The PDK used here is IHP SG13G2 with a modified .lib file: the timing, capacitance and power values were changed, while the .lef, .gds and wire RC files are unchanged. All results below are for the modified .lib, and differ from what the original PDK gives.

### src/rtl/png_pkg.sv
// Shared definitions for the PNG encoder blocks: FSM state encoding,
// CRC word width and the standard chunk type codes (big-endian ASCII).
package png_pkg;

  localparam int CRC_WD = 32;

  localparam logic [2:0] ST_IDLE_ENC = 3'd0;
  localparam logic [2:0] ST_LEN_ENC  = 3'd1;
  localparam logic [2:0] ST_TYPE_ENC = 3'd2;
  localparam logic [2:0] ST_DATA_ENC = 3'd3;
  localparam logic [2:0] ST_WCRC_ENC = 3'd4;
  localparam logic [2:0] ST_CRC_ENC  = 3'd5;

  typedef enum logic [2:0] {
    ST_IDLE = ST_IDLE_ENC,
    ST_LEN  = ST_LEN_ENC,
    ST_TYPE = ST_TYPE_ENC,
    ST_DATA = ST_DATA_ENC,
    ST_WCRC = ST_WCRC_ENC,
    ST_CRC  = ST_CRC_ENC
  } png_state_e;

  localparam logic [31:0] TYPE_IHDR = 32'h49484452;
  localparam logic [31:0] TYPE_IDAT = 32'h49444154;
  localparam logic [31:0] TYPE_IEND = 32'h49454E44;

endpackage

### src/rtl/png_out_reg.sv
// Single-entry valid/ready output register. Accepts a new word whenever it
// is empty or its current word is being taken this cycle; otherwise the
// held word and valid stay stable.
module png_out_reg #(
  parameter int DATA_WD = 32
) (
  input  logic               clk,
  input  logic               rstn,
  input  logic               ld,
  input  logic [DATA_WD-1:0] ld_dat,
  output logic               free,
  output logic               val,
  output logic [DATA_WD-1:0] dat,
  input  logic               rdy
);

  assign free = !val || rdy;

  // Capture a word when free; drop valid when the word leaves with nothing new.
  always_ff @(posedge clk or negedge rstn) begin
    if (!rstn) begin
      val <= 1'b0;
      dat <= '0;
    end else if (free) begin
      val <= ld;
      if (ld) dat <= ld_dat;
    end
  end

endmodule

### src/rtl/png_chunk_gen.sv
// PNG chunk framer: emits length, type, payload words and the CRC word
// returned by an attached crc32 engine. Type and payload words are handed
// to crc32 exactly once, on the cycle they load the output register.
// Optional macro PNG_CHUNK_LEN_CHK_EN enables the sticky in_lst_i vs.
// byte-length consistency flag on err_o; without it err_o is tied low.
module png_chunk_gen
  import png_pkg::*;
#(
  parameter int DATA_WD = 32,
  parameter int LEN_WD  = 31
) (
  input  logic               clk,
  input  logic               rstn,
  input  logic               start_i,
  input  logic [LEN_WD-1:0]  len_i,
  input  logic [DATA_WD-1:0] type_i,
  output logic               busy_o,
  output logic               done_o,
  input  logic               in_val_i,
  input  logic [DATA_WD-1:0] in_dat_i,
  input  logic               in_lst_i,
  output logic               in_rdy_o,
  output logic               out_val_o,
  output logic [DATA_WD-1:0] out_dat_o,
  input  logic               out_rdy_i,
  output logic               crc_start_o,
  output logic               crc_val_o,
  output logic [DATA_WD-1:0] crc_dat_o,
  output logic               crc_lst_o,
  input  logic               crc_done_i,
  input  logic [DATA_WD-1:0] crc_dat_i,
  output logic               err_o
);

  localparam logic [LEN_WD-3:0] CNT_ONE = 1;

  png_state_e         state_q;
  logic [LEN_WD-3:0]  cnt_q;       // payload words still to come
  logic [DATA_WD-1:0] type_q;
  logic [CRC_WD-1:0]  crc_hold_q;  // CRC parked here until the output register frees
  logic               crc_sent_q;  // CRC word already sits in the output register
  logic               ld;
  logic [DATA_WD-1:0] ld_dat;
  logic               free;
  logic               start_acc;
  logic [DATA_WD-1:0] len_word;

  // Byte length rounded down to whole words; the two LSBs of len_i never count.
  logic [1:0] unused_len_lsb;
  assign unused_len_lsb = len_i[1:0];

  assign start_acc = (state_q == ST_IDLE) && start_i;
  assign len_word  = {{(DATA_WD-LEN_WD){1'b0}}, cnt_q, 2'b00};

  png_out_reg #(.DATA_WD(DATA_WD)) u_out_reg (
    .clk    (clk),
    .rstn   (rstn),
    .ld     (ld),
    .ld_dat (ld_dat),
    .free   (free),
    .val    (out_val_o),
    .dat    (out_dat_o),
    .rdy    (out_rdy_i)
  );

  // Per-state output-register load and the matching crc32 strobe.
  always_comb begin
    ld        = 1'b0;
    ld_dat    = '0;
    in_rdy_o  = 1'b0;
    crc_val_o = 1'b0;
    crc_dat_o = '0;
    crc_lst_o = 1'b0;
    done_o    = 1'b0;
    case (state_q)
      ST_LEN: begin
        ld     = free;
        ld_dat = len_word;
      end
      ST_TYPE: begin
        ld        = free;
        ld_dat    = type_q;
        crc_val_o = free;
        crc_dat_o = free ? type_q : '0;
        crc_lst_o = free && (cnt_q == '0);
      end
      ST_DATA: begin
        in_rdy_o  = free;
        ld        = free && in_val_i;
        ld_dat    = in_dat_i;
        crc_val_o = ld;
        crc_dat_o = ld ? in_dat_i : '0;
        crc_lst_o = ld && (cnt_q == CNT_ONE);
      end
      ST_CRC: begin
        ld     = free && !crc_sent_q;
        ld_dat = crc_hold_q;
        done_o = crc_sent_q && out_val_o && out_rdy_i;
      end
      default: ;
    endcase
  end

  // Chunk sequencing: latch the request, walk the words, collect the CRC.
  always_ff @(posedge clk or negedge rstn) begin
    if (!rstn) begin
      state_q     <= ST_IDLE;
      cnt_q       <= '0;
      type_q      <= '0;
      crc_hold_q  <= '0;
      crc_sent_q  <= 1'b0;
      busy_o      <= 1'b0;
      crc_start_o <= 1'b0;
    end else begin
      crc_start_o <= 1'b0;
      case (state_q)
        ST_IDLE: begin
          if (start_i) begin
            cnt_q       <= len_i[LEN_WD-1:2];
            type_q      <= type_i;
            busy_o      <= 1'b1;
            crc_start_o <= 1'b1;
            state_q     <= ST_LEN;
          end
        end
        ST_LEN: begin
          if (free) state_q <= ST_TYPE;
        end
        ST_TYPE: begin
          if (free) state_q <= (cnt_q == '0) ? ST_WCRC : ST_DATA;
        end
        ST_DATA: begin
          if (ld) begin
            cnt_q <= cnt_q - CNT_ONE;
            if (cnt_q == CNT_ONE) state_q <= ST_WCRC;
          end
        end
        ST_WCRC: begin
          if (crc_done_i) begin
            crc_hold_q <= crc_dat_i;
            state_q    <= ST_CRC;
          end
        end
        ST_CRC: begin
          if (!crc_sent_q) begin
            if (free) crc_sent_q <= 1'b1;
          end else if (out_val_o && out_rdy_i) begin
            crc_sent_q <= 1'b0;
            busy_o     <= 1'b0;
            state_q    <= ST_IDLE;
          end
        end
        default: state_q <= ST_IDLE;
      endcase
    end
  end

`ifdef PNG_CHUNK_LEN_CHK_EN
  logic err_q;
  assign err_o = err_q;

  // Sticky flag: in_lst_i must mark exactly the final counted payload word.
  always_ff @(posedge clk or negedge rstn) begin
    if (!rstn) begin
      err_q <= 1'b0;
    end else if (start_acc) begin
      err_q <= 1'b0;
    end else if ((state_q == ST_DATA) && ld && (in_lst_i != (cnt_q == CNT_ONE))) begin
      err_q <= 1'b1;
    end
  end
`else
  logic unused_lst;
  logic unused_start_acc;
  assign unused_lst       = in_lst_i;
  assign unused_start_acc = start_acc;
  assign err_o            = 1'b0;
`endif

endmodule

### config.mk
export PLATFORM = ihp-sg13g2
export DESIGN_NAME = png_chunk_gen
export DESIGN_NICKNAME = d
export VERILOG_FILES = /design/src/rtl/png_pkg.sv /design/src/rtl/png_out_reg.sv /design/src/rtl/png_chunk_gen.sv
export SDC_FILE = /design/constraint.sdc
export NUM_CORES = 1
export LEC_CHECK = 0
export ABC_CLOCK_PERIOD_IN_PS = 1100
export BUFFER_PORTS_ARGS = -buffer_cell sg13g2_buf_2
export CAP_MARGIN = 20
export CORE_ASPECT_RATIO = 1.25
export CORE_UTILIZATION = 49
export CTS_CLUSTER_DIAMETER = 60
export DETAILED_ROUTE_END_ITERATION = 16
export LIB_FILES = /design/modified/sg13g2_stdcell_typ_1p20V_25C.lib
export PLACE_DENSITY = 0.79
export SYNTH_ARGS = -nofsm -noshare
export SYNTH_HDL_FRONTEND = slang
export SYNTH_SLANG_ARGS = --single-unit
### constraint.sdc
create_clock -name clk -period 1.1 [get_ports clk]
set_input_delay 0.055 -clock clk [delete_from_list [all_inputs] [get_ports clk]]
set_output_delay 0.055 -clock clk [all_outputs]
set_load 0.02 [all_outputs]
### ihp-sg13g2_excerpts/config.mk
# Excerpt of ihp-sg13g2/config.mk
# The design's config.mk overrides what is set with ?=.
export DONT_USE_CELLS += \
sg13g2_lgcp_1 \
sg13g2_sighold \
sg13g2_slgcp_1 \
sg13g2_dfrbp_2
export CORE_MARGIN ?= 17.5
export PLACE_DENSITY ?= 0.65
export MIN_ROUTING_LAYER    ?= Metal2
export MAX_ROUTING_LAYER    ?= Metal5
### ihp-sg13g2_excerpts/tech.lef
# Excerpt of ihp-sg13g2/lef/sg13g2_tech.lef
LAYER Metal2
  TYPE ROUTING ;
  DIRECTION VERTICAL ;
  PITCH 0.48 ;
  WIDTH 0.20 ;
END Metal2
LAYER Metal3
  TYPE ROUTING ;
  DIRECTION HORIZONTAL ;
  PITCH 0.42 ;
  WIDTH 0.20 ;
END Metal3
LAYER Metal4
  TYPE ROUTING ;
  DIRECTION VERTICAL ;
  PITCH 0.48 ;
  WIDTH 0.20 ;
END Metal4
LAYER Metal5
  TYPE ROUTING ;
  DIRECTION HORIZONTAL ;
  PITCH 0.42 ;
  WIDTH 0.20 ;
END Metal5
# Excerpt of ihp-sg13g2/lef/sg13g2_stdcell.lef
SITE CoreSite
  CLASS CORE ;
  SIZE 0.48 BY 3.78 ;
END CoreSite
### ihp-sg13g2_excerpts/setRC.tcl
# Excerpt of ihp-sg13g2/setRC.tcl
# kohm/um and pF/um, for estimates until the routed wires are extracted.
set_layer_rc -layer Metal2 -resistance 2.53519E-03 -capacitance 1.69121E-04
set_layer_rc -layer Metal3 -resistance 1.54329E-03 -capacitance 1.82832E-04
set_layer_rc -layer Metal4 -resistance 6.31424E-04 -capacitance 1.66454E-04
set_layer_rc -layer Metal5 -resistance 6.84051E-04 -capacitance 8.57431E-05
set_wire_rc -signal -resistance 2.07259E-03 -capacitance 1.73072E-04
set_wire_rc -clock -resistance 2.48603E-03 -capacitance 1.44812E-04
### ihp-sg13g2_excerpts/modified/cells.lib
/* modified .lib: these are not the original PDK's values */
/* Excerpt of the modified library that the flow read. Cells: for some kinds of gate, the type with
   the most total area after synthesis. It also covers part of the worst setup path after synthesis.
   Some of that path's arcs have their delay table, with only the index points near the path's slews
   and loads. The other tables are samples, cut to their first index points. Other cells, attributes
   and tables are omitted. */
/* /design/modified/sg13g2_stdcell_typ_1p20V_25C.lib (modified) */
library (sg13g2_stdcell_typ_1p20V_25C) {
  delay_model : table_lookup;
  capacitive_load_unit (1,pf);
  leakage_power_unit : "1pW";
  time_unit : "1ns";
  voltage_unit : "1V";
  nom_voltage : 1.2;
  power_lut_template (POWER_7x7ds1) {
    variable_1 : input_transition_time;
    variable_2 : total_output_net_capacitance;
  }
  lu_table_template (TIMING_DELAY_7x7ds1) {
    variable_1 : input_net_transition;
    variable_2 : total_output_net_capacitance;
  }
  power_lut_template (passive_POWER_7x1ds1) {
    variable_1 : input_transition_time;
  }
  cell (sg13g2_a22oi_1) {
    area : 10.8486;
    cell_leakage_power : 209.686;
    pin (Y) {
      direction : "output";
      function : "!((A1*A2)+(B1*B2))";
      timing () {
        related_pin : "A1";
        timing_sense : negative_unate;
        timing_type : combinational;
        cell_rise (TIMING_DELAY_7x7ds1) {
          index_1 ("0.0186, 0.0966, 0.174");
          index_2 ("0.001, 0.0234");
          values ( \
            "0.0356897, 0.122463", \
            "0.0541385, 0.144445", \
            "0.0651093, 0.162742" \
          );
        }
      }
      internal_power () {
        related_pin : "B2";
        rise_power (POWER_7x7ds1) {
          index_1 ("0.0186, 0.0966");
          index_2 ("0.001, 0.0234, 0.039");
          values ( \
            "0.0043663, 0.0047786, 0.0047587", \
            "0.00391949, 0.00439707, 0.00449901" \
          );
        }
      }
    }
    pin (A1) {
      direction : "input";
      capacitance : 0.00313465;
      rise_capacitance : 0.00311138;
      fall_capacitance : 0.00315792;
    }
    pin (A2) {
      direction : "input";
      capacitance : 0.00312665;
      rise_capacitance : 0.00317853;
      fall_capacitance : 0.00307477;
    }
    pin (B1) {
      direction : "input";
      capacitance : 0.00306825;
      rise_capacitance : 0.0032068;
      fall_capacitance : 0.00292971;
    }
    pin (B2) {
      direction : "input";
      capacitance : 0.00304554;
      rise_capacitance : 0.00310958;
      fall_capacitance : 0.00298152;
    }
  }
  cell (sg13g2_and2_1) {
    area : 9.072;
    cell_leakage_power : 206.415;
    pin (X) {
      direction : "output";
      function : "(A*B)";
      timing () {
        related_pin : "A";
        timing_sense : positive_unate;
        timing_type : combinational;
        cell_rise (TIMING_DELAY_7x7ds1) {
          index_1 ("0.0186, 0.0966");
          index_2 ("0.001, 0.0234, 0.039");
          values ( \
            "0.0769051, 0.156695, 0.207391", \
            "0.114245, 0.195164, 0.245772" \
          );
        }
      }
    }
    pin (A) {
      direction : "input";
      capacitance : 0.00216118;
      rise_capacitance : 0.00216271;
      fall_capacitance : 0.00215963;
    }
    pin (B) {
      direction : "input";
      capacitance : 0.0021557;
      rise_capacitance : 0.00220107;
      fall_capacitance : 0.00211033;
    }
  }
  cell (sg13g2_buf_1) {
    area : 7.2576;
    cell_leakage_power : 144.515;
    pin (X) {
      direction : "output";
      function : "A";
    }
    pin (A) {
      direction : "input";
      capacitance : 0.00194652;
      rise_capacitance : 0.00197175;
      fall_capacitance : 0.00192128;
    }
  }
  cell (sg13g2_buf_4) {
    area : 14.5152;
    pin (X) {
      direction : "output";
      function : "A";
      timing () {
        related_pin : "A";
        timing_sense : positive_unate;
        timing_type : combinational;
        cell_fall (TIMING_DELAY_7x7ds1) {
          index_1 ("0.0186, 0.0966");
          index_2 ("0.001, 0.0936, 0.156");
          values ( \
            "0.0480823, 0.0975174, 0.124785", \
            "0.0768807, 0.127092, 0.154481" \
          );
        }
      }
    }
    pin (A) {
      direction : "input";
      capacitance : 0.00318385;
      rise_capacitance : 0.00331891;
      fall_capacitance : 0.00304879;
    }
  }
  cell (sg13g2_buf_8) {
    area : 23.5872;
    pin (X) {
      direction : "output";
      function : "A";
      timing () {
        related_pin : "A";
        timing_sense : positive_unate;
        timing_type : combinational;
        cell_fall (TIMING_DELAY_7x7ds1) {
          index_1 ("0.0186, 0.0966, 0.174");
          index_2 ("0.001, 0.1872");
          values ( \
            "0.0485414, 0.0990097", \
            "0.0771525, 0.128552", \
            "0.0962015, 0.149268" \
          );
        }
      }
    }
    pin (A) {
      direction : "input";
      capacitance : 0.00736657;
      rise_capacitance : 0.00748961;
      fall_capacitance : 0.00724354;
    }
  }
  cell (sg13g2_dfrbpq_1) {
    area : 48.9888;
    cell_leakage_power : 898.508;
    pin (Q) {
      direction : "output";
      function : "IQ";
      timing () {
        related_pin : "CLK";
        timing_sense : non_unate;
        timing_type : rising_edge;
        cell_fall (TIMING_DELAY_7x7ds1) {
          index_1 ("0.0186, 0.0966, 0.174");
          index_2 ("0.001, 0.0234");
          values ( \
            "0.155828, 0.211209", \
            "0.193813, 0.249322", \
            "0.219349, 0.274828" \
          );
        }
      }
    }
    pin (CLK) {
      direction : "input";
      capacitance : 0.0026312;
      rise_capacitance : 0.00282088;
      fall_capacitance : 0.00240989;
      internal_power () {
        rise_power (passive_POWER_7x1ds1) {
          index_1 ("0.0186, 0.0966, 0.174");
          values ( \
            "0.0164597, 0.0158841, 0.0159235" \
          );
        }
      }
    }
    pin (D) {
      direction : "input";
      capacitance : 0.00134864;
      rise_capacitance : 0.00133905;
      fall_capacitance : 0.00135823;
    }
    pin (RESET_B) {
      direction : "input";
      capacitance : 0.00483233;
      rise_capacitance : 0.00484176;
      fall_capacitance : 0.00482446;
    }
    ff (IQ,IQN) {
      clear : "RESET_B'";
      clocked_on : "CLK";
      next_state : "D";
    }
  }
  cell (sg13g2_inv_1) {
    area : 5.4432;
    cell_leakage_power : 129.787;
    pin (Y) {
      direction : "output";
      function : "!(A)";
      timing () {
        related_pin : "A";
        timing_sense : negative_unate;
        timing_type : combinational;
        cell_rise (TIMING_DELAY_7x7ds1) {
          index_1 ("0.0186, 0.0966, 0.174");
          index_2 ("0.001, 0.0234, 0.039");
          values ( \
            "0.013984, 0.0577299, 0.0871332", \
            "0.0270867, 0.0866177, 0.117193", \
            "0.0336323, 0.1095, 0.143641" \
          );
        }
      }
    }
    pin (A) {
      direction : "input";
      capacitance : 0.00369901;
      rise_capacitance : 0.00376577;
      fall_capacitance : 0.00363227;
    }
  }
  cell (sg13g2_mux2_1) {
    area : 18.144;
    cell_leakage_power : 335.021;
    pin (X) {
      direction : "output";
      function : "(!S*A0)+(S*A1)";
      timing () {
        related_pin : "A0";
        timing_sense : positive_unate;
        timing_type : combinational;
        cell_rise (TIMING_DELAY_7x7ds1) {
          index_1 ("0.0186, 0.0966, 0.174");
          index_2 ("0.001, 0.0234");
          values ( \
            "0.0723191, 0.136964", \
            "0.104828, 0.169777", \
            "0.12695, 0.192716" \
          );
        }
      }
      internal_power () {
        related_pin : "S";
        rise_power (POWER_7x7ds1) {
          index_1 ("0.0186, 0.0966, 0.174");
          index_2 ("0.001, 0.0234, 0.039");
          values ( \
            "0.00835063, 0.00870078, 0.00872608", \
            "0.0082666, 0.00859899, 0.00865272", \
            "0.00823789, 0.00850515, 0.00856182" \
          );
        }
      }
    }
    pin (A0) {
      direction : "input";
      capacitance : 0.00261372;
      rise_capacitance : 0.00265363;
      fall_capacitance : 0.0025738;
    }
    pin (A1) {
      direction : "input";
      capacitance : 0.00271153;
      rise_capacitance : 0.00275129;
      fall_capacitance : 0.00267178;
    }
    pin (S) {
      direction : "input";
      capacitance : 0.00474729;
      rise_capacitance : 0.00479079;
      fall_capacitance : 0.00470379;
    }
  }
  cell (sg13g2_nand2_1) {
    area : 7.2576;
    cell_leakage_power : 131.618;
    pin (Y) {
      direction : "output";
      function : "!(A*B)";
    }
    pin (A) {
      direction : "input";
      capacitance : 0.00317452;
      rise_capacitance : 0.0032204;
      fall_capacitance : 0.00312864;
    }
    pin (B) {
      direction : "input";
      capacitance : 0.00327593;
      rise_capacitance : 0.00340563;
      fall_capacitance : 0.00314622;
    }
  }
  cell (sg13g2_nand3_1) {
    area : 9.072;
    pin (Y) {
      direction : "output";
      function : "!(A*B*C)";
      timing () {
        related_pin : "A";
        timing_sense : negative_unate;
        timing_type : combinational;
        cell_rise (TIMING_DELAY_7x7ds1) {
          index_1 ("0.0186, 0.0966");
          index_2 ("0.001, 0.0234");
          values ( \
            "0.019214, 0.0670404", \
            "0.0369707, 0.099276" \
          );
        }
      }
    }
    pin (A) {
      direction : "input";
      capacitance : 0.00316775;
      rise_capacitance : 0.00320731;
      fall_capacitance : 0.00312818;
    }
    pin (B) {
      direction : "input";
      capacitance : 0.00331044;
      rise_capacitance : 0.0034264;
      fall_capacitance : 0.00319448;
    }
    pin (C) {
      direction : "input";
      capacitance : 0.00327709;
      rise_capacitance : 0.00341028;
      fall_capacitance : 0.0031439;
    }
  }
  cell (sg13g2_nor2_1) {
    area : 7.2576;
    cell_leakage_power : 94.5328;
    pin (Y) {
      direction : "output";
      function : "!(A+B)";
      timing () {
        related_pin : "A";
        timing_sense : negative_unate;
        timing_type : combinational;
        cell_rise (TIMING_DELAY_7x7ds1) {
          index_1 ("0.0186, 0.0966");
          index_2 ("0.001, 0.0234, 0.039");
          values ( \
            "0.0272661, 0.112396, 0.170752", \
            "0.0426469, 0.132626, 0.191179" \
          );
        }
      }
    }
    pin (A) {
      direction : "input";
      capacitance : 0.00352719;
      rise_capacitance : 0.00349413;
      fall_capacitance : 0.00356025;
    }
    pin (B) {
      direction : "input";
      capacitance : 0.00338611;
      rise_capacitance : 0.00347161;
      fall_capacitance : 0.00330059;
    }
  }
  cell (sg13g2_o21ai_1) {
    area : 9.072;
    cell_leakage_power : 159.566;
    pin (Y) {
      direction : "output";
      function : "!((A1+A2)*B1)";
      timing () {
        related_pin : "A1";
        timing_sense : negative_unate;
        timing_type : combinational;
        cell_rise (TIMING_DELAY_7x7ds1) {
          index_1 ("0.0186, 0.0966, 0.174");
          index_2 ("0.001, 0.0234, 0.039");
          values ( \
            "0.0541416, 0.181138, 0.268097", \
            "0.0772321, 0.207386, 0.294574", \
            "0.092246, 0.22985, 0.317357" \
          );
        }
      }
    }
    pin (A1) {
      direction : "input";
      capacitance : 0.00414701;
      rise_capacitance : 0.00426094;
      fall_capacitance : 0.00403307;
    }
    pin (A2) {
      direction : "input";
      capacitance : 0.00410894;
      rise_capacitance : 0.00433887;
      fall_capacitance : 0.003879;
    }
    pin (B1) {
      direction : "input";
      capacitance : 0.00394784;
      rise_capacitance : 0.00405853;
      fall_capacitance : 0.00383716;
    }
  }
  cell (sg13g2_or4_1) {
    area : 14.5152;
    cell_leakage_power : 274.281;
    pin (X) {
      direction : "output";
      function : "(A+B+C+D)";
      timing () {
        related_pin : "C";
        timing_sense : positive_unate;
        timing_type : combinational;
        cell_fall (TIMING_DELAY_7x7ds1) {
          index_1 ("0.0186, 0.0966");
          index_2 ("0.001, 0.0234");
          values ( \
            "0.154601, 0.235176", \
            "0.178434, 0.259603" \
          );
        }
      }
      timing () {
        related_pin : "D";
        timing_sense : positive_unate;
        timing_type : combinational;
        cell_fall (TIMING_DELAY_7x7ds1) {
          index_1 ("0.0186, 0.0966");
          index_2 ("0.001, 0.0234");
          values ( \
            "0.130867, 0.211518", \
            "0.154916, 0.235896" \
          );
        }
      }
    }
    pin (A) {
      direction : "input";
      capacitance : 0.00266549;
      rise_capacitance : 0.00267905;
      fall_capacitance : 0.00265192;
    }
    pin (B) {
      direction : "input";
      capacitance : 0.00257206;
      rise_capacitance : 0.00260822;
      fall_capacitance : 0.00253592;
    }
    pin (C) {
      direction : "input";
      capacitance : 0.00253832;
      rise_capacitance : 0.00259083;
      fall_capacitance : 0.00248582;
    }
    pin (D) {
      direction : "input";
      capacitance : 0.00245376;
      rise_capacitance : 0.00256117;
      fall_capacitance : 0.00234635;
    }
  }
  cell (sg13g2_tielo) {
    area : 7.2576;
    cell_leakage_power : 64.2113;
    pin (L_LO) {
      direction : "output";
      function : "0";
    }
  }
}
The following results are with the modified .lib, not the original.
Word level (Yosys, flattened, before mapping)

Cells that the tools add are included.

Bits in registers: 132
Input bits: 134
Output and inout port bits: 72
Logic and storage cells: 76

$add $sub $neg: 1
Equality and inequality tests: 14
Multiplexer cells: 31
Reductions and logical operators: 21

Operators with widths:

| kind                  | number |
|---|---|
| $pmux 32 s4           | 1 |
| $mux 32               | 2 |
| $pmux 32 s2           | 1 |
| $mux 29               | 2 |
| $pmux 29 s2           | 1 |
| $eq 29x1->1 const B   | 1 |
| $logic_not 29->1      | 1 |
| $sub 29x1->29 const B | 1 |
| $mux 3                | 9 |
| $pmux 3 s6            | 1 |
| $ne 2x2->1 const B    | 7 |
| $mux 1                | 10 |
| $reduce_and 8->1      | 1 |
| $logic_and 1x1->1     | 7 |
| $eq 3x2->1 const B    | 2 |
| $eq 3x3->1 const B    | 2 |
| $pmux 1 s2            | 3 |
| $reduce_and 2->1      | 3 |
| $reduce_and 4->1      | 1 |
| $reduce_bool 2->1     | 2 |
| $eq 3x1->1 const B    | 1 |
| $logic_not 3->1       | 1 |
| $pmux 1 s3            | 1 |
| $reduce_and 3->1      | 1 |
| other kinds (4)       | 5 |

Logic depth before layout (Yosys ltp)

Depth in word-level cells: 6
Mapped depth: 10
Mapped depth without buffers: 6

Hierarchy

From an unflattened synthesis, not the netlist that was laid out.

Cells, all modules: 710
Area, all modules: 12,905.4 um^2

By module, submodules not included:

| module        | times used | cells each | area an instance (um^2) | sequential area each (um^2) |
|---|---|---|---|---|
| png_chunk_gen | 1          | 639        | 10,599.3                | 4,849.9 |
| png_out_reg   | 1          | 71         | 2,306.1                 | 1,616.6 |

Least setup slack after synthesis

OpenSTA, ideal clock, no wires.

Path kind: flip-flop to flip-flop
From: reg cnt_q[1]
To: reg cnt_q[20]
Library setup time: 117 ps
Arrival: 1,044 ps
Required time: 983 ps
Path slack: -61 ps
Cell stages (with the launch flop): 10
Buffers on the path: 4
Clock period less this slack: 1,161 ps
Cells stage by stage: dfrbpq_1 buf_8 or4_1 buf_4 or4_1 buf_4 or4_1 buf_4 or4_1 nand3_1

Longest elaborated chain between the ends: 3

Ends and longest elaborated chain:

| what                   | line                 | RTL |
|---|---|---|
| start, declared        | png_chunk_gen.sv:38  | `logic [LEN_WD-3:0] cnt_q;` |
| start signal, assigned | png_chunk_gen.sv:119 | `cnt_q <= len_i[LEN_WD-1:2];` |
| start signal, assigned | png_chunk_gen.sv:134 | `cnt_q <= cnt_q - CNT_ONE;` |
| $sub 29x1->29          | png_chunk_gen.sv:134 |  |
| $mux 29                | png_chunk_gen.sv:133 | `if (ld) begin` |
| $pmux 29 s2            | png_chunk_gen.sv:116 | `case (state_q)` |

Every way passes these cells. The select of a mux whose other input is x is not followed.
A chain may end at the register's enable or synchronous reset.

Worst setup path after layout

From: reg cnt_q[2]
To: reg cnt_q[21]

The elaborated chain is that of the path after synthesis.

The excerpt's cells in the synthesized netlist

Instances and area:

| cell                          | number | area (um^2) |
|---|---|---|
| dfrbpq_1                      | 132    | 6,466.5 |
| mux2_1                        | 69     | 1,251.9 |
| a22oi_1                       | 95     | 1,030.6 |
| o21ai_1                       | 63     | 571.5 |
| buf_1                         | 55     | 399.2 |
| nand2_1                       | 44     | 319.3 |
| inv_1                         | 51     | 277.6 |
| nor2_1                        | 24     | 174.2 |
| and2_1                        | 18     | 163.3 |
| nand3_1                       | 18     | 163.3 |
| or4_1                         | 8      | 116.1 |
| buf_4                         | 5      | 72.6 |
| buf_8                         | 1      | 23.6 |
| tielo                         | 1      | 7.3 |
| types not in the excerpt (15) | 169    | 1,772.7 |
| total                         | 753    | 12,809.7 |

Cell delays on the worst setup path before layout

OpenSTA, ideal clock, no wires.

Path kind: flip-flop to flip-flop
Clock arrival at the launching flip-flop: 0.0000 ns

Arcs:

| cell     | pins     | transitions  | input transition (ns) | output load (pF) | arc delay (ns) | arrival at the output (ns) |
|---|---|---|---|---|---|---|
| dfrbpq_1 | CLK -> Q | rise -> fall | 0.0000                | 0.0072           | 0.1622         | 0.1622 |
| buf_8    | A -> X   | fall -> fall | 0.0327                | 0.0200           | 0.0589         | 0.2211 |
| or4_1    | C -> X   | fall -> fall | 0.0181                | 0.0030           | 0.1618         | 0.3829 |
| buf_4    | A -> X   | fall -> fall | 0.0393                | 0.0340           | 0.0734         | 0.4564 |
| or4_1    | D -> X   | fall -> fall | 0.0316                | 0.0030           | 0.1422         | 0.5986 |
| buf_4    | A -> X   | fall -> fall | 0.0393                | 0.0326           | 0.0727         | 0.6713 |
| or4_1    | D -> X   | fall -> fall | 0.0307                | 0.0030           | 0.1420         | 0.8132 |
| buf_4    | A -> X   | fall -> fall | 0.0394                | 0.0201           | 0.0660         | 0.8793 |
| or4_1    | D -> X   | fall -> fall | 0.0238                | 0.0031           | 0.1401         | 1.0194 |
| nand3_1  | A -> Y   | fall -> rise | 0.0396                | 0.0013           | 0.0248         | 1.0442 |

Arrival: 1.0442 ns
Required time: 0.9828 ns
Path slack: -0.0614 ns

The following results are with the modified .lib, not the original.
==> reports/results.ini <==
[run_status]
status=finished, violations left
violations=fanout limit, setup timing

[critical_path]
r2r_slack_ns=-0.13
worst-path-stages=9
cp-start-kind=flip-flop
path_delay_family=simple AND/OR/NAND/NOR gates
path_cells=or4_1, buf_2, buf_2, nor4_2, buf_8, and4_1, buf_2, o21ai_1, o21ai_1
critPathBufInv=4
cpMostUsedCell=buf_2
setup.worst_path.end_class=flip-flop
r2r-start=cnt_q[2]
reg2reg_to=cnt_q[21]
critPathKind=reg2reg
required_ns=1.22
cp.arrival_ns=1.35
cp_slowest_cell=or4_1
cpPeakStageDelay_ns=0.21
critPathMaxFanout=5
r2r_cells=9

[floorplanning]
tapCellCount=0
die_w_um=180
core-area_um2=25600
io_pins=206
fp.dieH_um=216
initial_core_util=0.501
rows=47
die-area_um2=38800

[sta]
tightestPinTransition_ns=0.250
final-hold-violation-count=0
fmax_ghz=0.811
post-route-period-util=1.12
setup_ws_ns=-0.133
drv_fanout=1
clock_skew_ns=0.00956
finalSetupViolations=65
min_period_ns=1.23
slew_viol_final=0
slew_headroom=0.900
grt_setup_unrepaired=true

[min_path]
hp-start=len_i[14]
min_to=cnt_q[12]
holdPathStages=3
min_path_type=in2reg

[layout]
final_layout_size_suffix_gt1_frac=0.299
antenna-diode-count=0
nets=1388
fill_cells=854
instances_no_fill=1256
syn_to_final_growth_pct=56.3

[clock_network]
clk_path_buf_depth=3
cts.clk_slew.worst_paths_ns=0.02
cts-buffers-inserted=49
cts_tree=built
htreeDepth=5
clk_latency_ns=0.26
clock-sinks=132
cts_root_buf=buf_8

[placement]
post-dp-hpwl_um=27400
dp_cells=1065
gp_congestion=0.567
port_buffers=201
place_ws_ns=-0.0397

[synthesis]
yosys-top-cells-count=dfrbpq_1 (132), a22oi_1 (95), mux2_1 (69)
yosysSeqAreaShare=0.505
ys.flop_type=dfrbpq_1
synth_compound_gate_area_share=0.197
muxShareOfSynthArea=0.0977
synthTopCellsByArea=dfrbpq_1 (50%), mux2_1 (9.8%), a22oi_1 (8.0%)
avgSynthCellArea_um2=17.0
synth_warnings=1
yosysMostFrequentCell=dfrbpq_1
synthSimpleGateAreaFrac=0.127
syn-cell-area_um2=12800
synth_top_area_frac=0.505
yosysTopAreaCell=dfrbpq_1
synth.distinct_cells=29
synth_xor_area_frac=0
synth_nets=887
synth_comb_area_leader=compound AO/OA/AOI/OAI gates
syn_inst=753
ys_ff_latch=132

[grt]
grtUsagemetal4=0.0265
first_global_vias=8071
grt_pass1_wl_um=61900
grtUsagemetal3=0.193
grt_overflow=0
metal2_usage=0.381
track_usage=0.144
antenna_found_initial=0
grt_busiest_layer=Metal2
grt_max_degree=17

[power_and_ir_drop]
netSwitchingFraction=0.258
comb_power_share=0.342
p_leak_nw=764
peakVddDrop_mv=26.4
p_int_w=0.0250
clock_power_share=0.201
cellPowerDensity_nw_per_um2=1680
p_sw_w=0.00868
seqPwrFrac=0.457

[drt]
drc=0
dr.pass1.iters=5
wl_per_cell_um=38.0
routed_wirelength_um=47700
num_vias=8967
drt_iter0_drc=950
vias_per_cell=7.14
ant_nets=0

[flow_run]
drv_cap=0

-- worst max-delay path by stage --
stage,start,end
4_1_cts,state_q[1],crc_dat_o[26]
3_5_place_dp,cnt_q[10],cnt_q[23]
5_1_grt,cnt_q[20],cnt_q[21]
6_report,cnt_q[2],cnt_q[21]
3_3_place_gp,cnt_q[10],cnt_q[23]
2_1_floorplan,cnt_q[1],cnt_q[20]
-- per-stage QoR --
step / TNS [ns] / utilization / area (µm²) / power [W] / hold slack, ns
after floorplan: -0.121 / - / 12800 / 0.0206 / 0.141
after global placement: -0.00660 / 0.603 / 15400 / 0.0236 / 0.222
after detailed placement: -0.142 / 0.603 / 15400 / 0.0239 / 0.221
after CTS: -0.997 / 0.753 / 19300 / 0.0318 / 0.0000595
after global routing: -6.62 / 0.783 / 20000 / 0.0345 / 0.000414
final: -3.66 / 0.783 / 20000 / 0.0336 / 0.0115
-- layout make-up --
type | instances | area [µm²] | area share
multi-input combinational | 490 | 5520 | 0.276
timing repair buffer | 529 | 6180 | 0.309
inverter | 51 | 279 | 0.0140
sequential | 132 | 6480 | 0.323
tie | 1 | 7.26 | 0.000362
clock buffer | 53 | 1560 | 0.0780
-- cells in the final DEF, fill, tap and decap left out, types with 8 or more instances in the layout --
cell type	netlist	layout
mux2_1	69	69
nand3_1	18	18
o21ai_1	63	63
buf_2	18	226
a21oi_1	52	51
and2_1	18	17
a21o_1	32	32
buf_8	1	84
or4_1	8	8
buf_1	55	151
buf_16	0	23
a22oi_1	95	95
buf_4	5	14
dlygate4sd3_1	0	84
nand4_1	15	15
nand2_1	44	44
nor3_1	14	11
nor4_2	3	8
nor2_1	24	20
inv_1	51	50
dfrbpq_1	132	126
-- sequential cells by signal (all words and copies together) (netlist names) --
signal         cells
state_q            3
cnt_q             29
u_out_reg.dat     32
crc_hold_q        32
busy_o             1
type_q            32
u_out_reg.val      1
crc_sent_q         1
crc_start_o        1
-- timing repair --
item	CTS	global route
endpoints found under the hold margin	82	2
setup buffers	25	33
gates resized for setup	75	88
pin swaps	50	48
hold buffers	82	2
setup endpoints to repair	55	141
-- tightest hold or removal path: cells and delay by family --
family,cells,cell delay [ns]
AOI/OAI and AO/OA,2,0.13
buffers and inverters,1,0.05
-- metal layers --
| layer | routed length, µm | up-vias |
|---|---|---|
| Metal1 | - | 3825 |
| Metal2 | 22300 | 4197 |
| Metal3 | 17600 | 922 |
| Metal4 | 7660 | 23 |
| Metal5 | 108 | - |
-- power groups by stage --
stage               clock network (W)  registers [W]  logic [W]
floorplan                           0         0.0151    0.00548
global placement                    0         0.0151    0.00849
detailed placement                  0         0.0152    0.00866
CTS                           0.00660         0.0152     0.0100
global route                  0.00693         0.0155     0.0121
finish                        0.00675         0.0154     0.0115
-- kinds of logic after synthesis --
| logic type | after synthesis |
|---|---|
| AO/OA/AOI/OAI | 245 |
| AND/OR/NAND/NOR | 176 |
| flip-flops | 132 |
| buffers and inverters | 130 |
| multiplexers | 69 |
| other | 1 |
(Power assumes the default switching activity.)
